`config.mk`:
```
export PLATFORM = asap7
export DESIGN_NAME = alu_op_sequencer
export DESIGN_NICKNAME = d
export VERILOG_FILES = /design/src/rtl/alu_op_sequencer.sv
export SDC_FILE = /design/constraint.sdc
export NUM_CORES = 1
export LEC_CHECK = 0
export BUFFER_PORTS_ARGS = -buffer_cell BUFx2_ASAP7_75t_R
export CAP_MARGIN = 20
export CELL_PAD_IN_SITES_DETAIL_PLACEMENT = 0
export CELL_PAD_IN_SITES_GLOBAL_PLACEMENT = 1
export CORE_UTILIZATION = 40
export CORNER = BC
export DETAILED_ROUTE_END_ITERATION = 6
export GPL_ROUTABILITY_DRIVEN = 0
export PLACE_DENSITY_LB_ADDON = 0.25
export SETUP_SLACK_MARGIN = 5.0
export SYNTH_ARGS = -nofsm -noshare
export SYNTH_HDL_FRONTEND = slang
export SYNTH_SLANG_ARGS = --single-unit
```
`constraint.sdc`:
```
# times in ps, capacitances in fF
create_clock -name clk -period 510 [get_ports clk]
set_input_delay 51 -clock clk [delete_from_list [all_inputs] [get_ports clk]]
set_output_delay 51 -clock clk [all_outputs]
set_load 2 [all_outputs]
```
`src/rtl/alu_op_sequencer.sv`:
```
`timescale 1ns/1ps
`default_nettype none
// +--------------------------------------------------------------------------+
// | Module   : alu_op_sequencer                                              |
// | Purpose  : Issues one register-file instruction at a time to an external |
// |            ALU. It reads operands, captures the result and flags, then   |
// |            holds the result until it is handshaked and written back.     |
// | Revision : 1.0 - initial release                                         |
// +--------------------------------------------------------------------------+
module alu_op_sequencer #(
  parameter int BUS_WIDTH = 8
) (
  input  logic                 clk,
  input  logic                 rst_n,
  // instruction channel: {opcode[9:6], rd[5:4], rs1[3:2], rs2[1:0]}
  input  logic                 instr_valid,
  output logic                 instr_ready,
  input  logic [9:0]           instr,
  // external register load / readback
  input  logic                 wr_en,
  input  logic [1:0]           wr_addr,
  input  logic [BUS_WIDTH-1:0] wr_data,
  input  logic [1:0]           rd_addr,
  output logic [BUS_WIDTH-1:0] rd_data,
  // ALU-facing side
  output logic [BUS_WIDTH-1:0] alu_a,
  output logic [BUS_WIDTH-1:0] alu_b,
  output logic                 alu_carry_in,
  output logic [3:0]           alu_opcode,
  input  logic [BUS_WIDTH-1:0] alu_y,
  input  logic                 alu_carry_out,
  input  logic                 alu_borrow,
  input  logic                 alu_zero,
  input  logic                 alu_parity,
  input  logic                 alu_invalid_op,
  // completion channel
  output logic                 done_valid,
  input  logic                 done_ready,
  output logic [BUS_WIDTH-1:0] done_result,
  output logic                 done_err,
  output logic [3:0]           status,
  output logic [15:0]          op_count,
  output logic [7:0]           err_count
);

  typedef enum logic [1:0] {
    S_IDLE = 2'd0,
    S_EXEC = 2'd1,
    S_DONE = 2'd2
  } state_t;

  // status bit positions: {zero, parity, carry, borrow}
  localparam int c_ST_ZERO   = 3;
  localparam int c_ST_PARITY = 2;
  localparam int c_ST_CARRY  = 1;
  localparam int c_ST_BORROW = 0;

  state_t               r_state;
  state_t               w_next_state;
  logic                 r_run;
  logic [BUS_WIDTH-1:0] r_regs [4];
  logic [3:0]           r_status;
  logic [3:0]           r_opcode;
  logic [1:0]           r_rd;
  logic [1:0]           r_rs1;
  logic [1:0]           r_rs2;
  logic [BUS_WIDTH-1:0] r_y;
  logic                 r_zero;
  logic                 r_parity;
  logic                 r_carry;
  logic                 r_borrow;
  logic                 r_invalid;
  logic [15:0]          r_op_count;
  logic [7:0]           r_err_count;
  logic                 w_accept;
  logic                 w_retire;

  // State register; reset parks the machine in IDLE and drops any instruction in flight.
  always_ff @(posedge clk or negedge rst_n) begin
    if (!rst_n) begin
      r_state <= S_IDLE;
    end else begin
      r_state <= w_next_state;
    end
  end

  // Goes high on the first edge after reset release so instr_ready stays low until then.
  always_ff @(posedge clk or negedge rst_n) begin
    if (!rst_n) begin
      r_run <= 1'b0;
    end else begin
      r_run <= 1'b1;
    end
  end

  // Next-state decode and all handshake / ALU-facing outputs.
  always_comb begin
    w_next_state = r_state;
    instr_ready  = 1'b0;
    done_valid   = 1'b0;
    w_accept     = 1'b0;
    w_retire     = 1'b0;
    alu_a        = '0;
    alu_b        = '0;
    alu_opcode   = 4'd0;
    alu_carry_in = 1'b0;
    case (r_state)
      S_IDLE: begin
        instr_ready = r_run;
        if (instr_valid && r_run) begin
          w_accept     = 1'b1;
          w_next_state = S_EXEC;
        end
      end
      S_EXEC: begin
        alu_a        = r_regs[r_rs1];
        alu_b        = r_regs[r_rs2];
        alu_opcode   = r_opcode;
        alu_carry_in = r_status[c_ST_CARRY];
        w_next_state = S_DONE;
      end
      S_DONE: begin
        done_valid = 1'b1;
        if (done_ready) begin
          w_retire     = 1'b1;
          w_next_state = S_IDLE;
        end
      end
      default: begin
        w_next_state = S_IDLE;
      end
    endcase
  end

  // Latch the instruction fields at accept so the instr bus is free afterwards.
  always_ff @(posedge clk or negedge rst_n) begin
    if (!rst_n) begin
      r_opcode <= 4'd0;
      r_rd     <= 2'd0;
      r_rs1    <= 2'd0;
      r_rs2    <= 2'd0;
    end else if (w_accept) begin
      r_opcode <= instr[9:6];
      r_rd     <= instr[5:4];
      r_rs1    <= instr[3:2];
      r_rs2    <= instr[1:0];
    end
  end

  // Capture the ALU response at the end of the single EXEC cycle.
  always_ff @(posedge clk or negedge rst_n) begin
    if (!rst_n) begin
      r_y       <= '0;
      r_zero    <= 1'b0;
      r_parity  <= 1'b0;
      r_carry   <= 1'b0;
      r_borrow  <= 1'b0;
      r_invalid <= 1'b0;
    end else if (r_state == S_EXEC) begin
      r_y       <= alu_y;
      r_zero    <= alu_zero;
      r_parity  <= alu_parity;
      r_carry   <= alu_carry_out;
      r_borrow  <= alu_borrow;
      r_invalid <= alu_invalid_op;
    end
  end

  // Register file: external loads only in IDLE, writeback only on a valid retire.
  always_ff @(posedge clk or negedge rst_n) begin
    if (!rst_n) begin
      for (int i = 0; i < 4; i++) begin
        r_regs[i] <= '0;
      end
    end else if ((r_state == S_IDLE) && wr_en) begin
      r_regs[wr_addr] <= wr_data;
    end else if (w_retire && !r_invalid) begin
      r_regs[r_rd] <= r_y;
    end
  end

  // Status flags and saturating counters update together at retire.
  always_ff @(posedge clk or negedge rst_n) begin
    if (!rst_n) begin
      r_status    <= 4'd0;
      r_op_count  <= 16'd0;
      r_err_count <= 8'd0;
    end else if (w_retire) begin
      if (r_invalid) begin
        if (r_err_count != 8'hFF) begin
          r_err_count <= r_err_count + 8'd1;
        end
      end else begin
        r_status[c_ST_ZERO]   <= r_zero;
        r_status[c_ST_PARITY] <= r_parity;
        r_status[c_ST_CARRY]  <= r_carry;
        r_status[c_ST_BORROW] <= r_borrow;
        if (r_op_count != 16'hFFFF) begin
          r_op_count <= r_op_count + 16'd1;
        end
      end
    end
  end

  assign rd_data     = r_regs[rd_addr];
  assign done_result = r_y;
  assign done_err    = r_invalid;
  assign status      = r_status;
  assign op_count    = r_op_count;
  assign err_count   = r_err_count;

endmodule
`default_nettype wire
```
`asap7_excerpts/config.mk`:
```
# From asap7/config.mk (excerpt)
# The design's config.mk overrides what is set with ?=.
export DONT_USE_CELLS          = *x1p*_ASAP7* *xp*_ASAP7*
export DONT_USE_CELLS          += SDF* ICG*
export MIN_ROUTING_LAYER       ?= M2
export MIN_CLK_ROUTING_LAYER   ?= M4
export MAX_ROUTING_LAYER       ?= M7
```
`asap7_excerpts/tech.lef`:
```
# From asap7/lef/asap7_tech_1x_201209.lef (excerpt)
LAYER M2
  TYPE ROUTING ;
  DIRECTION HORIZONTAL ;
  WIDTH 0.018 ;
  PITCH 0.045 0.036 ;
END M2
LAYER M3
  TYPE ROUTING ;
  DIRECTION VERTICAL ;
  PITCH 0.036 ;
  WIDTH 0.018 ;
END M3
LAYER M4
  TYPE ROUTING ;
  DIRECTION HORIZONTAL ;
  PITCH 0.048 ;
  WIDTH 0.024 ;
END M4
LAYER M5
  TYPE ROUTING ;
  DIRECTION VERTICAL ;
  PITCH 0.048 ;
  WIDTH 0.024 ;
END M5
LAYER M6
  TYPE ROUTING ;
  DIRECTION HORIZONTAL ;
  PITCH 0.064 ;
  WIDTH 0.032 ;
END M6
LAYER M7
  TYPE ROUTING ;
  DIRECTION VERTICAL ;
  PITCH 0.064 ;
  WIDTH 0.032 ;
  TYPE ROUTING ;
  DIRECTION VERTICAL ;
END M7
# From asap7/lef/asap7sc7p5t_28_R_1x_220121a.lef (excerpt)
SITE asap7sc7p5t
  CLASS CORE ;
  SIZE 0.054 BY 0.270 ;
END asap7sc7p5t
```
`asap7_excerpts/setRC.tcl`:
```
# From asap7/setRC.tcl (excerpt)
# Resistance in kohm and capacitance in fF, per um of wire. Final timing uses extracted values instead.
set_layer_rc -layer M2 -resistance 4.62311E-02 -capacitance 1.84542E-01
set_layer_rc -layer M3 -resistance 3.63251E-02 -capacitance 1.53955E-01
set_layer_rc -layer M4 -resistance 2.03083E-02 -capacitance 1.89434E-01
set_layer_rc -layer M5 -resistance 1.93005E-02 -capacitance 1.71593E-01
set_layer_rc -layer M6 -resistance 1.18619E-02 -capacitance 1.76146E-01
set_layer_rc -layer M7 -resistance 1.25311E-02 -capacitance 1.47030E-01
set_wire_rc -signal -resistance 3.23151E-02 -capacitance 1.73323E-01
set_wire_rc -clock -resistance 5.13971E-02 -capacitance 1.44549E-01
```
`asap7_excerpts/cells.lib`:
```
/* Excerpt of the cell library that the flow read, with its values unchanged. Cells: for some kinds
   of gate, the type with the most total area after synthesis of the first run. Some cells of the
   worst setup path after synthesis of the first run are included. Delay tables are given for some
   arcs of that path, cut to the rows and columns near its slews and loads. Units and nominal
   conditions, the same in each file, are given once. Everything else is left out. */
/* asap7/lib/NLDM/asap7sc7p5t_AO_RVT_FF_nldm_211120.lib.gz */
library (asap7sc7p5t_AO_RVT_FF_nldm_211120) {
  delay_model : table_lookup;
  capacitive_load_unit (1,ff);
  leakage_power_unit : "1pW";
  time_unit : "1ps";
  voltage_unit : "1V";
  input_threshold_pct_fall : 50;
  input_threshold_pct_rise : 50;
  nom_temperature : 0;
  nom_voltage : 0.77;
  output_threshold_pct_fall : 50;
  output_threshold_pct_rise : 50;
  slew_lower_threshold_pct_fall : 10;
  slew_lower_threshold_pct_rise : 10;
  slew_upper_threshold_pct_fall : 90;
  slew_upper_threshold_pct_rise : 90;
  operating_conditions (PVT_0P77V_0C) {
    process : 1;
    temperature : 0;
    voltage : 0.77;
  }
  cell (AOI22x1_ASAP7_75t_R) {
    area : 0.1458;
    leakage_power () {
      value : 122.703;
    }
    pin (Y) {
      direction : output;
      function : "(!A1 * !B1) + (!A1 * !B2) + (!A2 * !B1) + (!A2 * !B2)";
    }
    pin (A1) {
      direction : input;
      capacitance : 1.19891;
      rise_capacitance : 1.19891;
      fall_capacitance : 1.18192;
    }
    pin (A2) {
      direction : input;
      capacitance : 1.33496;
      rise_capacitance : 1.33496;
      fall_capacitance : 1.33453;
    }
    pin (B1) {
      direction : input;
      capacitance : 1.10319;
      rise_capacitance : 1.10246;
      fall_capacitance : 1.10319;
    }
    pin (B2) {
      direction : input;
      capacitance : 1.24856;
      rise_capacitance : 1.23395;
      fall_capacitance : 1.24856;
    }
  }
}
/* asap7/lib/NLDM/asap7sc7p5t_INVBUF_RVT_FF_nldm_220122.lib.gz */
library (asap7sc7p5t_INVBUF_RVT_FF_nldm_211120) {
  lu_table_template (delay_template_7x7_x1) {
    variable_1 : input_net_transition;
    variable_2 : total_output_net_capacitance;
  }
  cell (BUFx3_ASAP7_75t_R) {
    area : 0.08748;
    pin (Y) {
      direction : output;
      function : "A";
      timing () {
        related_pin : "A";
        timing_sense : positive_unate;
        timing_type : combinational;
        cell_fall (delay_template_7x7_x1) {
          index_1 ("10, 20");
          index_2 ("2.88, 5.76, 11.52");
          values ( \
            "15.4008, 18.1104, 22.91", \
            "18.4813, 21.196, 26.0084" \
          );
        }
      }
    }
    pin (A) {
      direction : input;
      capacitance : 0.693513;
      rise_capacitance : 0.693366;
      fall_capacitance : 0.693513;
    }
  }
}
/* asap7/lib/NLDM/asap7sc7p5t_OA_RVT_FF_nldm_211120.lib.gz */
library (asap7sc7p5t_OA_RVT_FF_nldm_211120) {
  cell (OA211x2_ASAP7_75t_R) {
    area : 0.11664;
    leakage_power () {
      value : 109.87;
    }
    pin (Y) {
      direction : output;
      function : "(A1 * B * C) + (A2 * B * C)";
    }
    pin (A1) {
      direction : input;
      capacitance : 0.541166;
      rise_capacitance : 0.536639;
      fall_capacitance : 0.541166;
    }
    pin (A2) {
      direction : input;
      capacitance : 0.570419;
      rise_capacitance : 0.570067;
      fall_capacitance : 0.570419;
    }
    pin (B) {
      direction : input;
      capacitance : 0.437017;
      rise_capacitance : 0.437017;
      fall_capacitance : 0.430291;
    }
    pin (C) {
      direction : input;
      capacitance : 0.447261;
      rise_capacitance : 0.447261;
      fall_capacitance : 0.439142;
    }
  }
}
/* asap7/lib/NLDM/asap7sc7p5t_SIMPLE_RVT_FF_nldm_211120.lib.gz */
library (asap7sc7p5t_SIMPLE_RVT_FF_nldm_250407) {
  lu_table_template (delay_template_7x7) {
    variable_1 : input_net_transition;
    variable_2 : total_output_net_capacitance;
  }
  cell (OR4x1_ASAP7_75t_R) {
    area : 0.10206;
    pin (Y) {
      direction : output;
      function : "(A) + (B) + (C) + (D)";
      timing () {
        related_pin : "B";
        timing_sense : positive_unate;
        timing_type : combinational;
        cell_fall (delay_template_7x7) {
          index_1 ("10, 20, 40");
          index_2 ("1.44, 2.88, 5.76");
          values ( \
            "27.5613, 32.2623, 40.1823", \
            "29.6945, 34.3977, 42.3257", \
            "33.656, 38.4304, 46.4657" \
          );
        }
      }
    }
    pin (A) {
      direction : input;
      capacitance : 0.65693;
      rise_capacitance : 0.65693;
      fall_capacitance : 0.65538;
    }
    pin (B) {
      direction : input;
      capacitance : 0.613645;
      rise_capacitance : 0.602144;
      fall_capacitance : 0.613645;
    }
    pin (C) {
      direction : input;
      capacitance : 0.612334;
      rise_capacitance : 0.599666;
      fall_capacitance : 0.612334;
    }
    pin (D) {
      direction : input;
      capacitance : 0.630443;
      rise_capacitance : 0.61667;
      fall_capacitance : 0.630443;
    }
  }
  cell (XNOR2x1_ASAP7_75t_R) {
    area : 0.17496;
    pin (Y) {
      direction : output;
      function : "(A * B) + (!A * !B)";
      timing () {
        related_pin : "B";
        timing_sense : non_unate;
        timing_type : combinational;
        cell_rise (delay_template_7x7) {
          index_1 ("5, 10, 20, 40");
          index_2 ("0.72, 1.44");
          values ( \
            "7.48955, 9.42992", \
            "8.69749, 10.626", \
            "10.4827, 12.7339", \
            "13.1471, 15.8437" \
          );
        }
      }
    }
    pin (A) {
      direction : input;
      capacitance : 1.68122;
      rise_capacitance : 1.63658;
      fall_capacitance : 1.68122;
    }
    pin (B) {
      direction : input;
      capacitance : 1.69924;
      rise_capacitance : 1.68495;
      fall_capacitance : 1.69924;
    }
  }
}
/* asap7/lib/NLDM/asap7sc7p5t_SEQ_RVT_FF_nldm_220123.lib */
library (asap7sc7p5t_SEQ_RVT_FF_nldm_220123) {
  lu_table_template (delay_template_7x7) {
    variable_1 : input_net_transition;
    variable_2 : total_output_net_capacitance;
  }
  cell (DFFASRHQNx1_ASAP7_75t_R) {
    area : 0.37908;
    leakage_power () {
      value : 190.671;
    }
    pin (QN) {
      direction : output;
      function : "IQN";
      timing () {
        related_pin : "CLK";
        timing_sense : non_unate;
        timing_type : rising_edge;
        cell_fall (delay_template_7x7) {
          index_1 ("5, 10");
          index_2 ("2.88, 5.76, 11.52");
          values ( \
            "46.7566, 56.3899, 71.9257", \
            "48.2945, 57.9249, 73.4601" \
          );
        }
      }
    }
    pin (CLK) {
      direction : input;
      capacitance : 0.503152;
      rise_capacitance : 0.503152;
      fall_capacitance : 0.502958;
    }
    pin (D) {
      direction : input;
      capacitance : 0.623429;
      rise_capacitance : 0.623429;
      fall_capacitance : 0.620511;
    }
    pin (RESETN) {
      direction : input;
      capacitance : 0.802909;
      rise_capacitance : 0.802909;
      fall_capacitance : 0.800303;
    }
    pin (SETN) {
      direction : input;
      capacitance : 1.16446;
      rise_capacitance : 1.16211;
      fall_capacitance : 1.16446;
    }
    ff (IQN,IQNN) {
      clear : "!SETN";
      clocked_on : "CLK";
      next_state : "!D";
      preset : "!RESETN";
    }
  }
}
```
; ---- Use of the excerpt's cells after synthesis of the first run
[synth_cell_usage]
columns = cell, n, total_area_um2
row1 = DFFASRHQNx1, 86, 32.601
row2 = OA211x2, 44, 5.132
row3 = AOI22x1, 33, 4.811
row4 = OR4x1, 11, 1.123
row5 = BUFx3, 2, 0.175
row6 = XNOR2x1, 1, 0.175
row7 = other types (20), 367, 31.843
row8 = all cells, 544, 75.860

; ---- Cell delays on the worst setup path before layout of the first run
; No wires, ideal clock.
[synth_launch]
path_kind = register to register
launch_clock_arrival_ps = 0.0
[synth_arcs]
columns = cell, arc, edge_in_out, input_transition_ps, load_fF, arc_delay_ps
row1 = DFFASRHQNx1, CLK to QN, rise to fall, 0.0, 3.78, 48.2
row2 = OR4x1, B to Y, fall to fall, 31.1, 2.42, 35.1
row3 = OR5x1, D to Y, fall to fall, 18.8, 0.69, 33.3
row4 = BUFx3, A to Y, fall to fall, 11.3, 5.21, 18.0
row5 = OR5x1, E to Y, fall to fall, 11.9, 2.33, 39.0
row6 = XNOR2x1, B to Y, fall to rise, 20.0, 0.62, 10.2
[synth_capture]
t_arrival_ps = 183.8
required_ps = 494.7
path_slack_ps = 310.9

==> results of run 1 <==
-- per-stage QoR --
step,hold WS [ps],setup WS [ps],cells
after floorplan,34.1,311,630
after global placement,39.6,244,798
after detailed placement,40.2,238,798
after CTS,10.7,183,814
after global routing,8.36,169,814
final,12.5,181,814
-- path summary, 6_finish.rpt --
path                                   startpoint                  endpoint  slack (ps)  depth (start not counted)
setup / recovery           r_state[0]$_DFFE_PN0P_                  alu_a[6]         181                          4
hold / removal                         alu_borrow      r_borrow$_DFFE_PN0P_          13                          2
hold reg to reg             r_regs[3]$_DFFE_PN0P_     r_regs[3]$_DFFE_PN0P_          40                          1
max in group asynchronous                   rst_n  op_count[12]$_DFFE_PN0P_         375                          2
min in group asynchronous                   rst_n   op_count[8]$_DFFE_PN0P_          24                          1
setup reg to reg           r_state[1]$_DFFE_PN0P_    r_regs[26]$_DFFE_PN0P_         258                          4
-- cells by family (layout without fill, tap and decap cells) --
group | Yosys count | after routing | synth area share [%]
buf+inv | 116 | 200 | 8.30
simple gates | 147 | 147 | 17.8
flops | 86 | 86 | 43.0
compound gates | 183 | 183 | 28.6
xor+xnor | 11 | 11 | 2.34
other cells | 1 | 87 | 0.0577
-- sequential cells by signal, summed over array words and instances (netlist names) --
name	flops
done_err	1
done_result	8
err_count	8
op_count	16
r_borrow	1
r_carry	1
r_opcode	4
r_parity	1
r_rd	2
r_regs	32
r_rs1	2
r_rs2	2
r_run	1
r_state	2
r_zero	1
status	4
-- worst reg2reg max path: stages, from the launching register on --
cell         delay (ps)
DFFASRHQNx1          86
NAND3x1              36
AND3x1               55
OA211x2              52
OAI22x1              17
-- metal layers --
metal	global-route usage (%)	wire length, µm	up-vias
M6	0	0	0
M7	0	0	-
M4	2.77	156	62
M3	16.0	784	286
M1	-	-	2144
M2	18.1	626	3027
M5	2.89	71	0
-- layout by cell type (no fill, tap or decap), types with 6 or more instances in the layout --
cell type,synthesis,routed
OR4x1,11,11
OR3x1,6,6
TIEHIx1,1,87
OA211x2,44,44
AND3x1,28,28
AO21x1,42,42
BUFx2,39,107
AOI22x1,33,33
BUFx4,0,9
NOR2x1,32,32
NAND2x1,49,49
OAI22x1,32,32
OA21x2,24,24
DFFASRHQNx1,86,86
XNOR2x2,10,10
INVx1,75,75
-- where the power goes --
| part | internal (mW) | switching, mW |
|---|---|---|
| clock network | 0.0756 | 0.0946 |
| logic | 0.255 | 0.247 |
| registers | 0.367 | 0.134 |
| total | 0.697 | 0.476 |
-- layout make-up --
class	instances	area share (%)
clock inverters	5	0.522
tie cells	87	4.26
repair buffers	109	8.93
multi-input cells	341	41.3
clock buffers	11	1.55
well taps	100	3.26
flip-flops and latches	86	36.5
inverters	75	3.67
==> flow_summary.yaml, run 1 <==
floorplanning:
  die_y_um: 15.8
  num_rows: 50
  start_util_pct: 41.0
  dieWidth_um: 15.8
  core_area_um2: 185
  io-pin-count: 108
  fp.dieArea_um2: 249
cells_and_area:
  fillers: 995
  final_nets: 749
  n_antenna_cell: 0
  final_layout_size_suffix_gt1_share_pct: 29.3
  final_util_pct: 48.3
  seqCellArea_um2: 32.6
  syn_to_final_growth_pct: 17.8
  multi_input_area_um2: 36.9
  final_cell_area_um2: 89.3
clock_network:
  cts_hold_buf: 0
  cts.sinks: 86
  cts_root_buf: "BUFx4"
  clockBufferDepth: 2
  cts_setup_buffers: 0
  cts_resized: 0
  clk_latency_ps: 49
  htreeDepth: 3
  clk_pin_slew_ps: 21
  tritoncts: "done"
  numCtsBuffers: 9
drt:
  wl_mm: 1.64
  drt.antenna.violating_nets: 0
  first_iter_violations: 125
  wl_per_cell_um: 2.01
  vias_per_cell: 6.78
  dr.pass1.iters: 3
  route.detailed.drc: 0
  vias: 5519
synth:
  netlist_instances: 544
  synth.area.top_cells: "DFFASRHQNx1 43%, OA211x2 6.8%, AOI22x1 6.3%"
  seq_area_frac_synth_pct: 43.0
  ys_types: 26
  ys_warn_count: 1
  netlist_area_um2: 75.9
  avgSynthCellArea_um2: 0.139
  synth-async-reset-ratio_pct: 100
  synth_seq_cells: 86
  yosys-top-cells-count: "86 x DFFASRHQNx1, 75 x INVx1, 49 x NAND2x1"
  synth_largest_area_cell: "DFFASRHQNx1"
  synth_ff_type: "DFFASRHQNx1"
  yosysMostFrequentCell: "DFFASRHQNx1"
  synth_top_cell_area_share_pct: 43.0
sta:
  slew_viol_final: 0
  skew_ps: 2.99
  slew_headroom_pct: 38.4
  tightestPinTransition_ps: 197
  setup_tns_ps: 0
  setup_violations: 0
  hold_violations: 0
  period_needed_ps: 329
  period_share_pct: 64.5
  rsz0062_at_grt: "false"
  timing.fmax_mhz: 3040
pwr:
  p_leak_nw: 44.5
  power_mw: 1.17
  vdd_drop_max_mv: 2.62
  p_per_area_nw_per_um2: 13100
worst_setup_path:
  critPathTopFamily: "flip-flops"
  cpPeakStageDelay_ps: 73
  crit_chain: "INVx1 > AND2x2 > OA21x2 > BUFx2"
  cpMaxStageDelayCell: "DFFASRHQNx1"
  required_ps: 459
  cp.arrival_ps: 278
  cp-end-kind: "primary output"
  crit_type: "flop to primary output"
  critPathBufInv: 2
  start_kind: "flop"
  worst-path-max-fanout: 25
job:
  max_cap_violations: 0
outcome:
  status: "finished, final reports clean"
min_path:
  hold_class: "primary input to flop"
place:
  port-buffer-count: 107
  dpl_cell_area_um2: 87.5
  hpwl_mm: 1.30
grt:
  grt_first_pass_wirelength_mm: 2.58
  grtUsageTotal_pct: 8.09
  grt_start_max_net_pins: 47
  first_global_vias: 5198
  gr-total-overflow: 0
Note: power is estimated with default switching activity, not from simulation.
==> run 2: changes to the inputs <==
ABC_AREA = 1   (was default)
clock period = 330 ps   (was 510 ps; I/O delays follow)
==> run 2 against run 1 <==
Worst setup slack lost 120 ps. Sequential power grew 17%. Largest cell class unchanged. Sequential cell count unchanged. Critical path type unchanged. Clock skew increased by 0.83 ps. Core utilization is essentially flat. Routed wire length rose by 19%. Synthesized cell count rose by 21%. Cell area increased by 15%. First-iteration DRC count rose by 32%. Clock-buffer cell count unchanged. Register-to-register slack got worse by 190 ps. Area after synthesis up 14%.
==> flow_summary.yaml, run 2 <==
drt:
  wl_mm: 1.96
  dr_wl_m3_um: 952
  vias_per_cell: 6.52
  m4WireLength_um: 145
  wl_per_cell_um: 2.00
  wl_m2_um: 745
  drt.antenna.violating_nets: 0
  dr.pass1.iters: 4
  vias: 6376
  route.detailed.drc: 0
  first_iter_violations: 165
clock_network:
  tritoncts: "done"
  clk_latency_ps: 49
  htreeDepth: 3
  clockBufferDepth: 2
  cts_resized: 0
  cts.sinks: 86
  numCtsBuffers: 9
  clk_pin_slew_ps: 21
  cts_root_buf: "BUFx4"
worst_setup_path:
  critPathTopFamily: "buffers and inverters"
  cpPeakStageDelay_ps: 42
  start_kind: "flop"
  crit_chain: "BUFx3 > INVx1 > AO21x1 > AO21x1 > AOI21x1 > BUFx2"
  cpMaxStageDelayCell: "INVx1"
  critPathBufInv: 3
  cp.arrival_ps: 241
  crit_path_frequent_cell: "AO21x1"
  required_ps: 297
  crit_type: "flop to primary output"
  worst-path-max-fanout: 18
  cp-end-kind: "primary output"
sta:
  slew_headroom_pct: 49.7
  hold_violations: 0
  period_share_pct: 82.9
  skew_ps: 3.82
  rsz0062_at_grt: "false"
  slew_viol_final: 0
  timing.fmax_mhz: 3650
  period_needed_ps: 274
  setup_tns_ps: 0
  setup_violations: 0
  tightestPinTransition_ps: 161
grt:
  first_global_vias: 6090
  gr-total-overflow: 0
  grt_first_pass_wirelength_mm: 3.08
  grt_start_max_net_pins: 45
  grtUsageTotal_pct: 8.57
synth:
  synth-async-reset-ratio_pct: 100
  netlist_area_um2: 86.6
  synth.area.top_cells: "DFFASRHQNx1 38%, AO21x1 13%, OAI21x1 11%"
  yosys-top-cells-count: "133 x AO21x1, 89 x INVx1, 86 x DFFASRHQNx1"
  ys_types: 26
  yosysMostFrequentCell: "AO21x1"
  avgSynthCellArea_um2: 0.132
  synth_top_cell_area_share_pct: 37.7
  seq_area_frac_synth_pct: 37.7
  netlist_instances: 656
  synth_seq_cells: 86
  synth_ff_type: "DFFASRHQNx1"
  synth_largest_area_cell: "DFFASRHQNx1"
  ys_warn_count: 1
cells_and_area:
  syn_to_final_growth_pct: 19.0
  seqCellArea_um2: 32.6
  largest_reg_flops: 32
  final_cell_mix: "134 x BUFx2, 133 x AO21x1, 89 x INVx1"
  final_nets: 906
  top_register: "r_regs"
  fillers: 1162
  n_antenna_cell: 0
  final_common_cell: "BUFx2"
  multi_input_area_um2: 47.2
  stdcell_count: 978
  final_layout_size_suffix_gt1_share_pct: 25.1
min_path:
  hold_class: "primary input to flop"
place:
  port-buffer-count: 107
  placed_cells: 936
  hpwl_mm: 1.54
floorplanning:
  fp.dieArea_um2: 279
  io-pin-count: 108
  dieWidth_um: 16.7
  num_rows: 54
  core_area_um2: 213
  start_util_pct: 40.6
  die_y_um: 16.7
pwr:
  p_leak_nw: 50.4
  p_per_area_nw_per_um2: 15400
  vdd_drop_max_mv: 3.71
job:
  max_cap_violations: 0
outcome:
  status: "finished, final reports clean"
==> run 2: changes by cell type after synthesis, sizes merged, moves of 19 or more <==
cell | previous run | this run
NOR2 | 32 | 64
OAI21 | 3 | 81
INV | 75 | 94
NAND2 | 49 | 70
OAI22 | 32 | 0
AO21 | 42 | 133
OA21 | 24 | 0
OA211 | 44 | 0
==> run 2: final timing paths <==
path | startpoint | endpoint | slack [ps] | depth (start not counted)
worst min register to register | op_count[15]$_DFFE_PN0P_ | op_count[15]$_DFFE_PN0P_ | 45 | 1
worst max-delay path | r_rs1[0]$_DFFE_PN0P_ | alu_a[2] | 56 | 6
max in group asynchronous | rst_n | done_result[4]$_DFFE_PN0P_ | 237 | 2
min in group asynchronous | rst_n | err_count[4]$_DFFE_PN0P_ | 6 | 1
worst min-delay path | wr_data[2] | r_regs[26]$_DFFE_PN0P_ | 3 | 3
worst max register to register | r_state[0]$_DFFE_PN0P_ | op_count[8]$_DFFE_PN0P_ | 71 | 8
==> run 2: worst min-delay path, stage by stage <==
cell	delay [ps]
BUFx2	16
AOI22x1	10
OAI21x1	7
==> run 2: cells by family (layout without fill, tap and decap cells) <==
| group | after synthesis | count (layout) | share of synthesized area (%) |
|---|---|---|---|
| AOI/OAI and AO/OA | 259 | 259 | 31.2 |
| xor gates and xnor gates | 18 | 18 | 3.33 |
| buffers and inverters | 122 | 250 | 7.80 |
| DFF | 86 | 86 | 37.7 |
| other | 1 | 87 | 0.0505 |
| and+or+nand+nor | 170 | 170 | 19.9 |
==> run 2: stage by stage <==
step	hold WS (ps)	utilization (%)	cell area [µm²]	power, mW	setup WS [ps]
6_report	2.55	48.3	103	1.58	56.3
4_1_cts	0.194	48.2	103	1.59	58.1
3_5_place_dp	43.6	46.6	99.4	1.34	75.8
2_1_floorplan	16.1	-	90.3	1.20	130
5_1_grt	0.163	48.3	103	1.64	48.7
3_3_place_gp	43.6	46.6	99.4	1.34	82.1
==> run 2: final cells by class <==
cell class                      instances  share of cell area [%]
Tie cell                               87                    3.69
Multi-Input combinational cell        447                    45.8
Inverter                               94                    4.08
Timing Repair Buffer                  141                    10.1
Sequential cell                        86                    31.6
Clock inverter                          4                   0.354
Clock buffer                           11                    1.23
Tap cell                              108                    3.06
==> run 2: metal layers <==
layer	share of wire, %	track usage [%]
M2	38	19.0
M3	49	16.9
M4	7.4	2.57
M5	5.7	3.56
M6	0	0
M7	0	0
==> run 2: report_power, final <==
group          switching [mW]  internal [mW]  leakage, nW  total (mW)
Combinational           0.435          0.321         39.9       0.756
Sequential              0.128          0.458         9.24       0.586
Clock                   0.140          0.101         1.27       0.241
==> run 2: what timing repair did <==
item	4_1_cts	5_1_grt
hold endpoints to repair	25	4
hold buffers	25	2
setup buffers	0	0
==> run 3: changes to the inputs <==
clock period = 250 ps   (was 330 ps; I/O delays follow)
==> run 3 against run 2 <==
Worst hold slack got worse by 1.0 ps. Largest power group unchanged. Largest cell class unchanged. Sequential cell count unchanged. Critical path depth down 1. Cell count up 4.3%.
==> flow_summary.yaml, run 3 (synthesized netlist as in run 2, its figures left out) <==
drt:
  wl_per_cell_um: 1.97
  drt.antenna.violating_nets: 0
  route.detailed.drc: 0
  first_iter_violations: 170
  vias_per_cell: 6.54
  vias: 6671
  dr.pass1.iters: 4
  wl_mm: 2.01
worst_setup_path:
  worst-path-max-fanout: 16
  crit_type: "flop to primary output"
  crit_start: "r_rs2[0]$_DFFE_PN0P_"
  ff2ff_path_depth: 7
  start_kind: "flop"
  r2r_start: "r_state[0]$_DFFE_PN0P_"
  critPathBufInv: 2
  critPathTopFamily: "buffers and inverters"
  cpMaxStageDelayCell: "DFFASRHQNx1"
  crit_path_frequent_cell: "AO21x1"
  required_ps: 225
  r2r-end: "r_regs[15]$_DFFE_PN0P_"
  cp.arrival_ps: 209
  cpPeakStageDelay_ps: 45
  ff2ff_setup_slack_ps: 26
  crit_chain: "INVx1 > AO21x1 > AO21x1 > AOI21x1 > BUFx2"
  cp-end-kind: "primary output"
cells_and_area:
  syn_to_final_growth_pct: 23.0
  final_layout_size_suffix_gt1_share_pct: 28.5
  final_cell_mix: "165 x BUFx2, 133 x AO21x1, 89 x INVx1"
  final_nets: 948
  n_antenna_cell: 0
  largest_reg_flops: 32
  top_register: "r_regs"
  final_common_cell: "BUFx2"
clock_network:
  clockBufferDepth: 2
  clk_pin_slew_ps: 19
  cts.sinks: 86
  numCtsBuffers: 9
  cts_root_buf: "BUFx4"
  tritoncts: "done"
  htreeDepth: 3
  clk_latency_ps: 49
sta:
  period_needed_ps: 234
  skew_ps: 3.55
  timing.fmax_mhz: 4280
  rsz0062_at_grt: "false"
  setup_violations: 0
  slew_headroom_pct: 70.7
  hold_violations: 0
  setup_tns_ps: 0
  slew_viol_final: 0
  finalWorstSetupSlack_ps: 16.4
  period_share_pct: 93.4
  tightestPinTransition_ps: 93.6
floorplanning:
  core_area_um2: 213
  dieWidth_um: 16.7
  num_rows: 54
  die_y_um: 16.7
  fp.dieArea_um2: 279
  start_util_pct: 40.6
  io-pin-count: 108
place:
  port-buffer-count: 107
  pre_cts_ws_ps: 15.4
  hpwl_mm: 1.57
pwr:
  vdd_drop_max_mv: 5.04
  power_mw: 2.15
  p_per_area_nw_per_um2: 20200
  p_leak_nw: 53.1
min_path:
  hold_depth: 2
  hp-start: "instr_valid"
  hold_class: "primary input to flop"
  worstHoldEndpoint: "r_state[0]$_DFFE_PN0P_"
grt:
  grt_start_max_net_pins: 41
  first_global_vias: 6302
  gr-total-overflow: 0
  grtUsageTotal_pct: 8.84
  grt_first_pass_wirelength_mm: 3.19
job:
  max_cap_violations: 0
outcome:
  status: "finished, final reports clean"
## run 3: cell count changes in the layout (fill, tap and decap cells not counted)
cell    change
BUFx2      +31
BUFx3      +10
INVx4       -2
BUFx12      +1
BUFx6f      +1
BUFx8       +1
INVx3       +1
INVx5       -1
## run 3: how the worst max path moves through the flow
stage                             end  slack, ps  cells past startpoint
5_1_grt                      alu_b[6]          9                      5
4_1_cts                      alu_b[6]         17                      5
6_report                     alu_b[6]         16                      5
3_5_place_dp   r_regs[29]$_DFFE_PN0P_         15                      6
2_1_floorplan  r_regs[24]$_DFFE_PN0P_         53                      8
3_3_place_gp   r_regs[15]$_DFFE_PN0P_         19                      6
## run 3: repair_timing
action	CTS	global route
endpoints found under the hold margin	74	0
hold buffers	58	0
resized for setup	0	0
setup buffers	4	0
endpoints found under the setup margin	16	0
## run 3: stage by stage
step	util [%]	cells	instance area (µm²)	hold slack, ps
4_1_cts	49.9	1020	106	0.324
3_3_place_gp	46.9	943	100	39.8
6_report	49.9	1020	106	1.55
5_1_grt	49.9	1020	106	0.208
2_1_floorplan	-	742	90.3	8.10
3_5_place_dp	46.9	943	100	40.1
## run 3: cell type report
cell class / count / area (µm²)
clock buffer: 13 / 1.68
clock inverter: 2 / 0.160
fill: 1138 / 107
inverter: 94 / 4.20
multi-input combinational: 447 / 47.2
sequential: 86 / 32.6
tap: 108 / 3.15
tie: 87 / 3.81
timing repair buffer: 183 / 13.7
## run 3: power by group
part           internal, mW  switching, mW  total [mW]
Clock                 0.171          0.176       0.347
Sequential            0.605          0.158       0.763
Combinational         0.443          0.594        1.04
Total                  1.22          0.928        2.15
## run 3: per-layer routing
metal / track usage, % / wire (µm) / up-vias
M7: 0 / 0 / -
M6: 0 / 0 / 0
M5: 3.14 / 85 / 0
M4: 2.32 / 161 / 81
M3: 18.3 / 1020 / 389
M2: 19.4 / 738 / 3631
M1: - / - / 2570
